$ cat config.mk
export PLATFORM = asap7
export DESIGN_NAME = ssm_fpmul_pack
export DESIGN_NICKNAME = d
export VERILOG_FILES = /design/src/rtl/ssm_fpmul_pack.sv
export SDC_FILE = /design/constraint.sdc
export NUM_CORES = 1
export LEC_CHECK = 0
export ABC_CLOCK_PERIOD_IN_PS = 922
export BUFFER_PORTS_ARGS = -buffer_cell BUFx2_ASAP7_75t_R
export CORE_MARGIN = 1
export CORE_UTILIZATION = 57
export CORNER = BC
export CTS_BUF_LIST = BUFx16f_ASAP7_75t_R
export DETAILED_ROUTE_END_ITERATION = 12
export PLACE_DENSITY = 0.93
export RECOVER_POWER = 25
export SYNTH_ARGS = -nofsm -noshare
export SYNTH_HDL_FRONTEND = slang
export SYNTH_SLANG_ARGS = --single-unit
$ cat constraint.sdc
# times in ps, capacitances in fF
create_clock -name clk -period 922 [get_ports clk]
set_input_delay 92.2 -clock clk [delete_from_list [all_inputs] [get_ports clk]]
set_output_delay 92.2 -clock clk [all_outputs]
set_load 5 [all_outputs]
$ cat src/rtl/ssm_fpmul_pack.sv
// ssm_fpmul_pack: pack stage of the static-segment approximate FP multiplier.
// Normalizes the approximate fraction product, rounds, resolves specials and
// emits an IEEE-754 binary32 word through a two-stage elastic pipeline.
// Build option: define SSM_FPMUL_RNE_EN for round-to-nearest-even; otherwise
// the mantissa is truncated (inexact is still reported).
module ssm_fpmul_pack #(
    parameter int EXP_W = 8,
    parameter int MAN_W = 23,
    parameter int BIAS  = 127
) (
    input  logic                   clk,
    input  logic                   rst_n,
    input  logic                   in_valid,
    output logic                   in_ready,
    input  logic                   in_sign_a,
    input  logic                   in_sign_b,
    input  logic [EXP_W-1:0]       in_exp_a,
    input  logic [EXP_W-1:0]       in_exp_b,
    input  logic [MAN_W+2:0]       in_ris,
    output logic                   out_valid,
    input  logic                   out_ready,
    output logic [EXP_W+MAN_W:0]   out_result,
    output logic [3:0]             out_flags
);

    localparam int EW = EXP_W + 2;   // two's-complement working exponent
    localparam int FW = MAN_W + 4;   // 2^MAN_W + ris
    localparam int RW = EXP_W + MAN_W + 1;
    localparam logic [EXP_W-1:0] EXP_MAX  = {EXP_W{1'b1}};
    localparam logic [EW-1:0]    EXP_OVF  = EW'((1 << EXP_W) - 1);
    localparam logic [RW-1:0]    QNAN     = {1'b0, {EXP_W{1'b1}}, 1'b1, {(MAN_W-1){1'b0}}};

    typedef enum logic [1:0] {
        CLS_NORM = 2'd0,
        CLS_NAN  = 2'd1,
        CLS_INF  = 2'd2,
        CLS_ZERO = 2'd3
    } cls_e;

    // stage 1 state
    logic             s1_valid_q;
    logic             s1_sign_q;
    logic [EW-1:0]    s1_exp_q;
    logic [MAN_W:0]   s1_mant_q;
    logic             s1_guard_q;
    logic             s1_sticky_q;
    cls_e             s1_cls_q;

    // stage 2 state
    logic             s2_valid_q;
    logic [RW-1:0]    s2_result_q;
    logic [3:0]       s2_flags_q;

    logic s1_adv, s2_en;

    assign s1_adv   = s1_valid_q & (!s2_valid_q | out_ready);
    assign in_ready = !s1_valid_q | s1_adv;
    assign s2_en    = !s2_valid_q | out_ready;

    assign out_valid  = s2_valid_q;
    assign out_result = s2_result_q;
    assign out_flags  = s2_flags_q;

    // stage 1 next-state
    logic             s1_sign_d;
    logic [EW-1:0]    s1_exp_d;
    logic [MAN_W:0]   s1_mant_d;
    logic             s1_guard_d;
    logic             s1_sticky_d;
    cls_e             s1_cls_d;
    logic [FW-1:0]    full;
    logic [1:0]       shift;

    // Normalize the product (hidden 1 added) and classify the operands by exponent.
    always_comb begin
        full        = {{(FW-1-MAN_W){1'b0}}, 1'b1, {MAN_W{1'b0}}} + {1'b0, in_ris};
        s1_sign_d   = in_sign_a ^ in_sign_b;
        shift       = 2'd0;
        s1_mant_d   = full[MAN_W:0];
        s1_guard_d  = 1'b0;
        s1_sticky_d = 1'b0;
        if (|full[FW-1:FW-2]) begin
            shift       = 2'd2;
            s1_mant_d   = full[MAN_W+2:2];
            s1_guard_d  = full[1];
            s1_sticky_d = full[0];
        end else if (full[FW-3]) begin
            shift       = 2'd1;
            s1_mant_d   = full[MAN_W+1:1];
            s1_guard_d  = full[0];
        end
        s1_exp_d = EW'(in_exp_a) + EW'(in_exp_b) - EW'(BIAS) + EW'(shift);

        s1_cls_d = CLS_NORM;
        if ((in_exp_a == EXP_MAX && in_exp_b == '0) || (in_exp_a == '0 && in_exp_b == EXP_MAX))
            s1_cls_d = CLS_NAN;
        else if (in_exp_a == EXP_MAX || in_exp_b == EXP_MAX)
            s1_cls_d = CLS_INF;
        else if (in_exp_a == '0 || in_exp_b == '0)
            s1_cls_d = CLS_ZERO;
    end

    // stage 2 next-state
    logic             inc;
    logic [MAN_W+1:0] sum;
    logic [MAN_W-1:0] frac;
    logic [EW-1:0]    exp_r;
    logic [RW-1:0]    s2_result_d;
    logic [3:0]       s2_flags_d;

    // Round, renormalize on carry-out, then pick the special or packed result.
    always_comb begin
`ifdef SSM_FPMUL_RNE_EN
        inc = s1_guard_q & (s1_sticky_q | s1_mant_q[0]);
`else
        inc = 1'b0;
`endif
        sum   = {1'b0, s1_mant_q} + {{(MAN_W+1){1'b0}}, inc};
        frac  = sum[MAN_W-1:0];
        exp_r = s1_exp_q;
        if (sum[MAN_W+1]) begin
            frac  = sum[MAN_W:1];
            exp_r = s1_exp_q + EW'(1);
        end

        s2_result_d = {s1_sign_q, exp_r[EXP_W-1:0], frac};
        s2_flags_d  = {3'b000, s1_guard_q | s1_sticky_q};
        unique case (s1_cls_q)
            CLS_NAN: begin
                s2_result_d = QNAN;
                s2_flags_d  = 4'b1000;
            end
            CLS_INF: begin
                s2_result_d = {s1_sign_q, EXP_MAX, {MAN_W{1'b0}}};
                s2_flags_d  = 4'b0000;
            end
            CLS_ZERO: begin
                s2_result_d = {s1_sign_q, {(RW-1){1'b0}}};
                s2_flags_d  = 4'b0000;
            end
            default: begin
                if (!exp_r[EW-1] && exp_r >= EXP_OVF) begin
                    s2_result_d = {s1_sign_q, EXP_MAX, {MAN_W{1'b0}}};
                    s2_flags_d  = 4'b0101;
                end else if (exp_r[EW-1] || exp_r == '0) begin
                    s2_result_d = {s1_sign_q, {(RW-1){1'b0}}};
                    s2_flags_d  = 4'b0011;
                end
            end
        endcase
    end

    // Stage 1 register: loads whenever the slot is free or draining this cycle.
    always_ff @(posedge clk or negedge rst_n) begin
        if (!rst_n) begin
            s1_valid_q  <= 1'b0;
            s1_sign_q   <= 1'b0;
            s1_exp_q    <= '0;
            s1_mant_q   <= '0;
            s1_guard_q  <= 1'b0;
            s1_sticky_q <= 1'b0;
            s1_cls_q    <= CLS_NORM;
        end else if (in_ready) begin
            s1_valid_q <= in_valid;
            if (in_valid) begin
                s1_sign_q   <= s1_sign_d;
                s1_exp_q    <= s1_exp_d;
                s1_mant_q   <= s1_mant_d;
                s1_guard_q  <= s1_guard_d;
                s1_sticky_q <= s1_sticky_d;
                s1_cls_q    <= s1_cls_d;
            end
        end
    end

    // Stage 2 / output register: holds steady while downstream stalls.
    always_ff @(posedge clk or negedge rst_n) begin
        if (!rst_n) begin
            s2_valid_q  <= 1'b0;
            s2_result_q <= '0;
            s2_flags_q  <= '0;
        end else if (s2_en) begin
            s2_valid_q <= s1_valid_q;
            if (s1_valid_q) begin
                s2_result_q <= s2_result_d;
                s2_flags_q  <= s2_flags_d;
            end
        end
    end

endmodule
== Word-level counts from Yosys, hierarchy flattened ==
Cells that the tools add are included.
W data, S select, Z words.
Cells by class
  $add $sub $neg: 4
  mux-type cells: 16
  shifts and indexed selects: 0
  reduce and logical (&&, ||, !) cells: 17
  $lt $le $gt $ge: 1
  bitwise gates (word level): 5
  divide/modulo/power cells: 0
  multipliers: 0
  equal/unequal tests: 5
Operators by type and width (count)
  $pmux W32 S3: 1
  $mux W31: 2
  $mux W23: 2
  $add A24 B26 Y27 const A: 1
  $eq A8 B8 Y1 const B: 2
  $logic_not A8 Y1: 2
  $add A10 B2 Y10: 1
  $ge A10 B8 Y1 const B: 1
  $logic_not A10 Y1: 1
  $mux W2: 5
  $sub A9 B7 Y10 const B: 1
  $add A8 B8 Y9: 1
  $pmux W4 S2: 1
  $eq A2 B2 Y1 const B: 2
  $logic_or A1 B1 Y1: 4
  $mux W1: 4
  $reduce_and A2 Y1: 2
  $reduce_or A2 Y1: 2
  $logic_and A1 B1 Y1: 3
  $logic_not A1 Y1: 3
  $mux W3: 1
  $or A1 B1 Y1: 3
  $eq A2 B1 Y1 const B: 1
  $and A1 B1 Y1: 1
  $xor A1 B1 Y1: 1
Word-level totals
  register bits: 76
  bits of input ports: 48
  output and inout port bits: 38
  memories kept: 0
  memory bits (read-only): 0
  bits in latches: 0
  logic and storage cells: 58
  memory bits (writable): 0

== Depth between registers and ports, before layout ==
Gate-level depths: netlist of the first run.
  depth in word-level cells: 5
  gate-level depth with buffers: 14
  depth with buffers taken out: 13

== Worst setup path after synthesis of the first run ==
Ideal clock, no wire load.
  path kind: input-to-reg
  start: input in_ris[24]
  end: register s1_exp_q[9]
  setup time: 15.3 ps
  buffers on the path: 1
  data required time: 906.7 ps
  stages on the path: 11
  slack: 544.7 ps
  arrival: 362.0 ps
  cells stage by stage: BUFx2 > AO21x1 > INVx2 > FAx1 > FAx1 > INVx1 > MAJx2 > OA21x2 > OA211x2 > OR5x1 > OAI21x1
On the way
  longest elaborated chain between the ends: 4
  elaborated cells on any way between the ends: 5
  classes of those cells: 2 x add/sub; 2 x mux; 1 x reduce/logical
Ends and longest elaborated chain
  from (decl): line 19  | input logic [MAN_W+2:0] in_ris,
  $add A24 B26 Y27 (*): line 76  | full = {{(FW-1-MAN_W){1'b0}}, 1'b1, {MAN_W{1'b0}}} + {1'b0, in_ris};
  $mux W1 / $reduce_or A2 Y1 (equally long branches): line 87, 82
  $mux W2 (*): line 82  | if (|full[FW-1:FW-2]) begin
  $add A10 B2 Y10 (*): line 92  | s1_exp_d = EW'(in_exp_a) + EW'(in_exp_b) - EW'(BIAS) + EW'(shift);
  to (signal assigned): line 167  | s1_exp_q <= s1_exp_d;
  to (decl): line 43  | logic [EW-1:0] s1_exp_q;
Every way passes the cells marked *; elsewhere a longest branch is shown, timed or not.
A chain may end at the register's enable or synchronous reset.

== Worst setup path after layout of the first run ==
Ends and elaborated chain as after synthesis.

==> results of run 1 <==
## worst reg2reg max path, delay by kind of cell (launching register included)
kind | cells | stage delay, ps
and+or+nand+nor | 2 | 111
AOI/OAI and AO/OA | 2 | 96
DFF | 1 | 57
## flip-flops by register name, indices dropped and copies added (netlist names)
| name | cells |
|---|---|
| out_valid | 1 |
| s1_cls_q | 2 |
| out_result | 32 |
| s1_exp_q | 10 |
| s1_valid_q | 1 |
| s1_mant_q | 23 |
| s1_sticky_q | 1 |
| out_flags | 4 |
| s1_guard_q | 1 |
| s1_sign_q | 1 |
## logic make-up (layout without fill, tap and decap cells)
family                     Yosys count  count (layout)  synth area share (%)
AOI/OAI and AO/OA                  155             155                  23.8
xor gates and xnor gates            20              20                  4.62
adders and majority gates            8               8                  1.80
buffers and inverters               89             156                  7.23
DFF                                 76              76                  40.9
other                                1              76                0.0621
and+or+nand+nor                    167             167                  21.6
## cells in the mapped netlist
cell type / count
AND2x2: 49
AND3x1: 9
AND4x1: 5
AND4x2: 1
AND5x1: 2
AO211x2: 1
AO21x1: 56
AO21x2: 2
AO221x1: 2
AO31x2: 2
AO32x1: 21
AOI21x1: 13
AOI22x1: 2
BUFx2: 28
BUFx3: 3
BUFx6f: 2
DFFASRHQNx1: 76
FAx1: 3
INVx1: 54
INVx2: 1
INVx3: 1
MAJx2: 5
NAND2x1: 11
NAND3x2: 1
NOR2x1: 30
NOR2x2: 1
OA211x2: 13
OA21x2: 13
OAI21x1: 28
OAI22x1: 2
OR2x2: 2
OR3x1: 49
OR4x1: 3
OR5x1: 4
TIEHIx1: 1
XNOR2x1: 3
XNOR2x2: 7
XOR2x2: 10
## layer usage
| metal | track usage, % | vias up | wire length [microns] |
|---|---|---|---|
| M4 | 2.92 | 62 | 160 |
| M2 | 23.3 | 2841 | 489 |
| M1 | - | 1970 | - |
| M3 | 18.3 | 384 | 664 |
| M6 | 0 | 0 | 1 |
| M7 | 0 | - | 0 |
| M5 | 3.17 | 3 | 49 |
## metrics by stage
stage / instance area [sq um] / utilization [%] / power [W]
6_report: 82.8 / 69.3 / 0.000446
3_5_place_dp: 79.6 / 66.6 / 0.000306
4_1_cts: 82.8 / 69.3 / 0.000446
5_1_grt: 82.8 / 69.3 / 0.000458
2_1_floorplan: 73.7 / - / 0.000274
3_3_place_gp: 79.6 / 66.6 / 0.000303
## power by group through the flow
stage	logic, W	clock network, W	registers [W]
global placement	0.000144	0	0.000159
CTS	0.000147	0.000141	0.000158
floorplan	0.000119	0	0.000156
global route	0.000153	0.000145	0.000160
detailed placement	0.000146	0	0.000160
finish	0.000147	0.000140	0.000159
## worst max path at each step
stage / from / end / slack (ps)
after global routing: in_ris[24] / s1_exp_q[9] / 486
final: in_ris[24] / s1_exp_q[9] / 499
after floorplan: in_ris[24] / s1_exp_q[9] / 545
after detailed placement: in_ris[24] / s1_exp_q[9] / 464
after CTS: in_ris[24] / s1_exp_q[9] / 500
after global placement: in_ris[24] / s1_exp_q[9] / 474
## cell type report
class                   count  area (sq um)  share of cell area [%]
tie cells                  76          3.32                    4.01
multi-input cells         350          36.5                    44.0
inverters                  56          2.49                    3.01
clock buffers               9          2.89                    3.49
flip-flops and latches     76          28.8                    34.8
well taps                  80          2.33                    2.82
repair buffers             85          6.20                    7.48
clock inverters             6         0.321                   0.387
==> metrics, run 1 <==
total congestion overflow 0; Setup-failing EPs final 0; Worst setup EP type register; Mapped Area 70.4 sq um; Sequential Power Share 35.6%; CTS buffer count 9; Synth Register Bits 76; internal power 0.000289 W; routed len/inst 1.85 microns; Yosys top cell area share 40.9%; hold_sp out_result[12]; Starting DRT DRC Count 206; Slew @ Worst Pin 278 ps; crit path time final 423 ps; share of cells above drive strength 1 31.5%; clock share of power 31.5%; ANT cells 0; placed cells 723; sw frac 35.0%; worst-path cell chain BUFx2 -> AO21x1 -> INVx2 -> FAx1 -> FAx1 -> INVx1 -> MAJx2 -> OA21x2 -> OA211x2 -> OR5x1 -> OAI21x1; RSZ-0062 raised after global routing false; nets 705; Post CTS Setup Buffer Count 0; Starting Density 58.9%; status finished, final reports clean; CP required 942 ps; hold_ws 38.5 ps; Area Overhead vs Synth 17.6%; delay of the slowest cell on the worst path 69 ps; # DRC 0; clock tree buffer depth 2; clk sink count 76; syn avg cell area 0.136 sq um; combinational power share 32.9%; Max Fclk 2360 MHz; CP Depth 11; CP most frequent cell FAx1; largest net degree at the start of global routing 77; CP bufs+invs 3; Placement Rows 40; Vias/cell 7.13; Final Hold Vio Count 0; commonest non-fill, non-tap cell in the layout BUFx2; Post-Layout Cell Count 738; setup ws final 499 ps; CP Max Fanout 27; CTS resizes 0; number of global-route vias before repair 4759; number of max-cap violations 0; yosys warns 1; Hold EP out_result[12]; global placer's final weighted congestion 0.557; router iterations before antenna repair 4; CP max stage cell FAx1; Cell variety after synth 38; CTS H-tree depth 3; ranking of synthesized cells by area DFFASRHQNx1, AO21x1, AND2x2; Startpoint Class primary input; Final ANT Viol Nets 0; most frequent cells in the layout BUFx2, DFFASRHQNx1, TIEHIx1, INVx1, AO21x1; die area 172 sq um; total core area 120 sq um; R2R Setup Slk 641 ps; Rel. slew slack 13.0%; I/O Pins 86; clock skew 4.11 ps; VDD IR max 0.00329 V; Net Sw Power 0.000156 W; Clock Pin Slew Worst Setup and Hold Paths 8 ps; hpwl dp 1030 microns; r2r worst-path depth 4; CP delay by family, top adder cells; r2r startpoint s1_valid_q; register area share after synthesis 40.9%; Post-Synthesis Cells 516; WL final 1360 microns; post-cts hold buffer count 0; Max Transition Viols Final 0; Pwr per Cell Area 5380 mW/mm^2; Hold Path Class reg -> reg; Leak 42.7 nW; kind of critical path in -> reg; Post-Place Setup Slack 464 ps; die width 13.1 microns; worst-skew pair later-pin latency 38 ps; CTS tree done; Die Y 13.1 microns; hold path cells 1; root buf cell BUFx16f; FF-to-FF End s1_mant_q[22]; Total GRT Usage 9.69%; IO Port Bufs 85; fin crit share 45.9%; fill count 601; Vias 5260; first-pass GRT wire length 2270 microns; cell taking the most area after synthesis DFFASRHQNx1; arrival time at the worst endpoint 443 ps; TNS Setup 0 ps
Note: power is estimated with default switching activity, not from simulation.
==> run 2: changes to the inputs <==
--- a/config.mk
+++ b/config.mk
@@ -5,14 +5,14 @@
 export SDC_FILE = /design/constraint.sdc
 export NUM_CORES = 1
 export LEC_CHECK = 0
-export ABC_CLOCK_PERIOD_IN_PS = 922
+export ABC_CLOCK_PERIOD_IN_PS = 360
 export BUFFER_PORTS_ARGS = -buffer_cell BUFx2_ASAP7_75t_R
 export CORE_MARGIN = 1
-export CORE_UTILIZATION = 57
+export CORE_UTILIZATION = 52
 export CORNER = BC
 export CTS_BUF_LIST = BUFx16f_ASAP7_75t_R
 export DETAILED_ROUTE_END_ITERATION = 12
-export PLACE_DENSITY = 0.93
+export PLACE_DENSITY = 0.9
 export RECOVER_POWER = 25
 export SYNTH_ARGS = -nofsm -noshare
 export SYNTH_HDL_FRONTEND = slang
==> constraint.sdc (replaced) <==
# times in ps, capacitances in fF
create_clock -name clk -period 360 [get_ports clk]
set_input_delay 36 -clock clk [delete_from_list [all_inputs] [get_ports clk]]
set_output_delay 36 -clock clk [all_outputs]
set_load 5 [all_outputs]
==> metrics, run 2 (same netlist as run 1, synthesis figures left out) <==
Starting DRT DRC Count 221 (was 206); IO Port Bufs 85 (unchanged); Final Hold Vio Count 0 (unchanged); Total GRT Usage 9.33% (was 9.69%); CP max stage cell OR5x1 (was FAx1); Placement Rows 42 (was 40); CTS resizes 0 (unchanged); Slew @ Worst Pin 136 ps (was 278 ps); clock skew 3.30 ps (was 4.11 ps); Pwr per Cell Area 13700 mW/mm^2 (was 5380 mW/mm^2); global placer's final weighted congestion 0.542 (was 0.557); Worst setup EP type register (unchanged); largest net degree at the start of global routing 44 (was 77); die width 13.6 microns (was 13.1 microns); Max Fclk 3410 MHz; Setup-failing EPs final 0 (unchanged); clock tree buffer depth 2 (unchanged); CTS H-tree depth 3 (unchanged); fin crit share 81.5%; hpwl dp 1060 microns (was 1030 microns); crit path time final 293 ps; arrival time at the worst endpoint 313 ps (was 443 ps); RSZ-0062 raised after global routing false (unchanged); setup ws final 66.8 ps (was 499 ps); total core area 132 sq um (was 120 sq um); Rel. slew slack 57.5% (was 13.0%); delay of the slowest cell on the worst path 36 ps (was 69 ps); Max Transition Viols Final 0 (unchanged); kind of critical path in -> reg (unchanged); commonest non-fill, non-tap cell in the layout BUFx2 (unchanged); Area Overhead vs Synth 18.5% (was 17.6%); CTS tree done (unchanged); Post-Layout Cell Count 747 (was 738); worst-path cell chain BUFx2 -> BUFx3 -> OR2x2 -> AND2x2 -> XNOR2x2 -> AND2x2 -> FAx1 -> INVx1 -> MAJx2 -> OA21x2 -> OA211x2 -> OR5x1 -> OAI21x1 (was BUFx2 -> AO21x1 -> INVx2 -> FAx1 -> FAx1 -> INVx1 -> MAJx2 -> OA21x2 -> OA211x2 -> OR5x1 -> OAI21x1); WL final 1370 microns (was 1360 microns); router iterations before antenna repair 4 (unchanged); worst-skew pair later-pin latency 37 ps (was 38 ps); share of cells above drive strength 1 32.0% (was 31.5%); Hold Path Class in -> reg (was reg -> reg); number of global-route vias before repair 4660 (was 4759); status finished, final reports clean (unchanged); die area 186 sq um (was 172 sq um); post-cts hold buffer count 0 (unchanged); number of flip-flops in the largest register 32 (unchanged); Die Y 13.6 microns (was 13.1 microns); clk sink count 76 (unchanged); Clock Pin Slew Worst Setup and Hold Paths 8 ps (about the same); total congestion overflow 0 (unchanged); Post CTS Setup Buffer Count 0 (unchanged); M3 routed WL 656 microns (was 664 microns); ANT cells 0 (unchanged); first-pass GRT wire length 2250 microns (was 2270 microns); routed wl M4 186 microns (was 160 microns); Post-Place Setup Slack 37.0 ps (was 464 ps); VDD IR max 0.00440 V (was 0.00329 V); CP bufs+invs 3 (unchanged); Leak 43.1 nW (was 42.7 nW); Startpoint Class primary input (unchanged); nets 710 (was 705); CP required 380 ps (was 942 ps); TNS Setup 0 ps (unchanged); # DRC 0 (unchanged); most frequent cells in the layout BUFx2, DFFASRHQNx1, TIEHIx1, INVx1, AO21x1 (unchanged); Final ANT Viol Nets 0 (unchanged); Starting Density 53.5% (was 58.9%); number of max-cap violations 0 (unchanged); M2 wire length 472 microns (was 489 microns); placed cells 732 (was 723); Vias/cell 7.04 (was 7.13); CP Max Fanout 25 (was 27); I/O Pins 86 (unchanged); CP delay by family, top simple AND/OR/NAND/NOR gates (was adder cells); Vias 5260 (unchanged); CP most frequent cell AND2x2 (was FAx1); final core occ 63.4% (was 69.3%); routed len/inst 1.84 microns (was 1.85 microns); CTS buffer count 9 (unchanged); root buf cell BUFx16f (unchanged)
==> run 2: cell count changes in the layout (fill, tap and decap cells not counted), sizes merged <==
cell	change
BUF	+5
==> run 2: cell type report <==
| class | instances | area [sq um] |
|---|---|---|
| fillers | 654 | 48.2 |
| flip-flops and latches | 76 | 28.8 |
| well taps | 84 | 2.45 |
| clock inverters | 6 | 0.321 |
| multi-input cells | 350 | 36.5 |
| clock buffers | 9 | 2.89 |
| repair buffers | 90 | 6.68 |
| inverters | 56 | 2.49 |
| tie cells | 76 | 3.32 |
==> run 2: worst register-to-register path: stages, from the launching register on <==
cell and delay, ps:
DFFASRHQNx1 57, OR3x1 42, NAND2x1 60, AO221x1 39, OA21x2 17
==> run 2: layer usage <==
metal	up-vias	global-route usage, %	share of wire (%)
M1	1979	-	-
M2	2782	22.4	34
M3	438	17.5	48
M4	61	2.91	14
M5	0	3.09	4.2
M6	0	0	0
M7	-	0	0
==> run 2: metrics by stage <==
step / area (sq um) / hold WS, ps / power (W)
3_3_place_gp: 80.2 / 37.9 / 0.000776
2_1_floorplan: 73.7 / 19.1 / 0.000702
3_5_place_dp: 80.2 / 38.3 / 0.000785
4_1_cts: 83.4 / 8.93 / 0.00114
6_report: 83.4 / 8.28 / 0.00114
5_1_grt: 83.4 / 7.47 / 0.00117
==> run 2: path summary, 6_finish.rpt <==
kind | startpoint | to | slack, ps | cells past startpoint
setup reg to reg | s1_valid_q | s1_mant_q[0] | 131 | 4
setup / recovery | in_ris[23] | s1_exp_q[9] | 67 | 13
max in group asynchronous | rst_n | s1_mant_q[4] | 227 | 2
hold / removal | out_ready | out_valid | 8 | 2
min in group asynchronous | rst_n | s1_valid_q | 15 | 1
hold reg to reg | out_result[3] | out_result[3] | 39 | 1
==> run 2: where the power goes <==
part           switching [W]  internal, W
clock               0.000129     0.000231
combinational       0.000213     0.000164
sequential         0.0000584     0.000347
total               0.000401     0.000741
==> run 3: changes to the inputs <==
--- a/config.mk
+++ b/config.mk
@@ -5,7 +5,7 @@
 export SDC_FILE = /design/constraint.sdc
 export NUM_CORES = 1
 export LEC_CHECK = 0
-export ABC_CLOCK_PERIOD_IN_PS = 360
+export ABC_CLOCK_PERIOD_IN_PS = 260
 export BUFFER_PORTS_ARGS = -buffer_cell BUFx2_ASAP7_75t_R
 export CORE_MARGIN = 1
 export CORE_UTILIZATION = 52
==> constraint.sdc (replaced) <==
# times in ps, capacitances in fF
create_clock -name clk -period 260 [get_ports clk]
set_input_delay 26 -clock clk [delete_from_list [all_inputs] [get_ports clk]]
set_output_delay 26 -clock clk [all_outputs]
set_load 5 [all_outputs]
==> metrics, run 3 (same netlist as run 1, synthesis figures left out) <==
CTS H-tree depth 3 (unchanged); Setup-failing EPs final 1 (was 0); Leak 44.4 nW (was 43.1 nW); IO Port Bufs 85 (unchanged); kind of critical path in -> reg (unchanged); ANT cells 0 (unchanged); number of max-cap violations 0 (unchanged); total core area 132 sq um (unchanged); Slew @ Worst Pin 128 ps (was 136 ps); hold_ws 7.45 ps (was 8.28 ps); RSZ-0062 raised after global routing true (was false); CP Max Fanout 4 (was 25); worst-skew pair later-pin latency 38 ps (was 37 ps); Max Fclk 3830 MHz; CP bufs+invs 4 (was 3); r2r startpoint s1_valid_q (unchanged); total congestion overflow 0 (unchanged); nets 725 (was 710); FF-to-FF End s1_mant_q[12] (was s1_mant_q[0]); Critical Path Sink s1_exp_q[7] (was s1_exp_q[9]); Vias 5294 (was 5260); number of global-route vias before repair 4850 (was 4660); setup ws final -0.929 ps (was 66.8 ps); Final ANT Viol Nets 0 (unchanged); CP most frequent cell FAx1 (was AND2x2); Clock Pin Slew Worst Setup and Hold Paths 8 ps (about the same); Worst setup EP type register (unchanged); most frequent cells in the layout BUFx2, DFFASRHQNx1, TIEHIx1, INVx1, AO21x1 (unchanged); Final Hold Vio Count 0 (unchanged); CP max stage cell FAx1 (was OR5x1); Hold Path Class in -> reg (unchanged); Startpoint Class primary input (unchanged); CP required 281 ps (was 380 ps); die area 186 sq um (unchanged); r2r worst-path depth 5 (was 4); CP Depth 12 (was 13); die width 13.6 microns (unchanged); commonest non-fill, non-tap cell in the layout BUFx2 (unchanged); Area Overhead vs Synth 20.8% (was 18.5%); Pwr per Cell Area 18900 mW/mm^2 (was 13700 mW/mm^2); Starting DRT DRC Count 144 (was 221); CP delay by family, top adder cells (was simple AND/OR/NAND/NOR gates); Final Instance Area 85.0 sq um (was 83.4 sq um); router iterations before antenna repair 4 (unchanged); Starting Density 53.5% (unchanged); VDD IR max 0.00639 V (was 0.00440 V); routed len/inst 1.80 microns (was 1.84 microns); clk sink count 76 (unchanged); WL final 1370 microns (about the same); hpwl dp 1080 microns (was 1060 microns); first-pass GRT wire length 2300 microns (was 2250 microns); largest net degree at the start of global routing 44 (unchanged); clock tree buffer depth 2 (unchanged); worst-path cell chain BUFx6f -> AO21x2 -> INVx3 -> FAx1 -> FAx1 -> INVx1 -> FAx1 -> INVx1 -> AO32x1 -> AOI22x1 -> XNOR2x1 -> OA21x2 (was BUFx2 -> BUFx3 -> OR2x2 -> AND2x2 -> XNOR2x2 -> AND2x2 -> FAx1 -> INVx1 -> MAJx2 -> OA21x2 -> OA211x2 -> OR5x1 -> OAI21x1); launch point of the critical path in_ris[24] (was in_ris[23]); placed cell area 81.4 sq um (was 80.2 sq um); number of flip-flops in the largest register 32 (unchanged); I/O Pins 86 (unchanged); Placement Rows 42 (unchanged); Die Y 13.6 microns (unchanged); Max Transition Viols Final 0 (unchanged); status finished, violations left (was finished, final reports clean); crit path time final 261 ps; clock skew 3.34 ps (was 3.30 ps); failing checks setup timing; arrival time at the worst endpoint 282 ps (was 313 ps); root buf cell BUFx16f (unchanged); # DRC 0 (unchanged); fin crit share 100%; share of cells above drive strength 1 33.9% (was 32.0%); Vias/cell 6.94 (was 7.04); delay of the slowest cell on the worst path 65 ps (was 36 ps); global placer's final weighted congestion 0.526 (was 0.542); Rel. slew slack 60.0% (was 57.5%); R2R Setup Slk 30 ps (was 131 ps); Total GRT Usage 9.52% (was 9.33%); CTS buffer count 9 (unchanged); CTS tree done (unchanged)
[run 3: power breakdown]
part,internal (W),switching [W]
sequential,0.000480,0.0000809
clock,0.000324,0.000189
combinational,0.000235,0.000297
total,0.00104,0.000566
[run 3: worst reg2reg max path, stage delays in order (launching register included)]
cell and delay, ps:
DFFASRHQNx1 57, OR3x1 43, AND2x2 38, BUFx6f 35, NOR2x1 27, AO21x1 15
[run 3: worst min path at each step]
stage | startpoint | end | slack [ps] | cells past startpoint
after global routing | in_valid | s1_valid_q | 6 | 3
final | in_valid | s1_valid_q | 7 | 3
after detailed placement | out_ready | out_valid | 37 | 2
after floorplan | rst_n | out_flags[0] | 9 | 0
after global placement | out_ready | out_valid | 36 | 2
after CTS | in_valid | s1_valid_q | 4 | 3
[run 3: metrics by stage]
step           worst slack, ps  total power (W)  util, %  instances  TNS (ps)
5_1_grt                  -12.2          0.00165     64.6        763     -23.1
2_1_floorplan            -28.5         0.000974        -        591      -100
6_report                -0.929          0.00161     64.6        763    -0.929
4_1_cts                  0.849          0.00161     64.5        762         0
3_3_place_gp             -32.2          0.00108     61.9        745      -135
3_5_place_dp             -41.3          0.00109     61.9        745      -198
[run 3: layout make-up]
class                           instances  area (sq um)
Fill cell                             644          46.6
Clock buffer                            9          2.89
Sequential cell                        76          28.8
Clock inverter                          7         0.452
Tie cell                               76          3.32
Tap cell                               84          2.45
Inverter                               56          2.51
Multi-Input combinational cell        350          36.5
Timing Repair Buffer                  105          8.14
[run 3: routing by layer]
| metal | part of all wire [%] | track usage, % | routed length [microns] |
|---|---|---|---|
| M7 | 0 | 0 | 0 |
| M6 | 0 | 0 | 0 |
| M5 | 3.7 | 3.15 | 51 |
| M4 | 12 | 2.80 | 161 |
| M3 | 50 | 18.3 | 681 |
| M2 | 35 | 22.6 | 479 |
[run 3: what timing repair did]
item	in CTS	in global routing
endpoints found under the setup margin	1	3
hold buffers	1	0
pin swaps	2	7
hold endpoints to repair	1	0
gates resized for setup	0	8
setup buffers	0	1
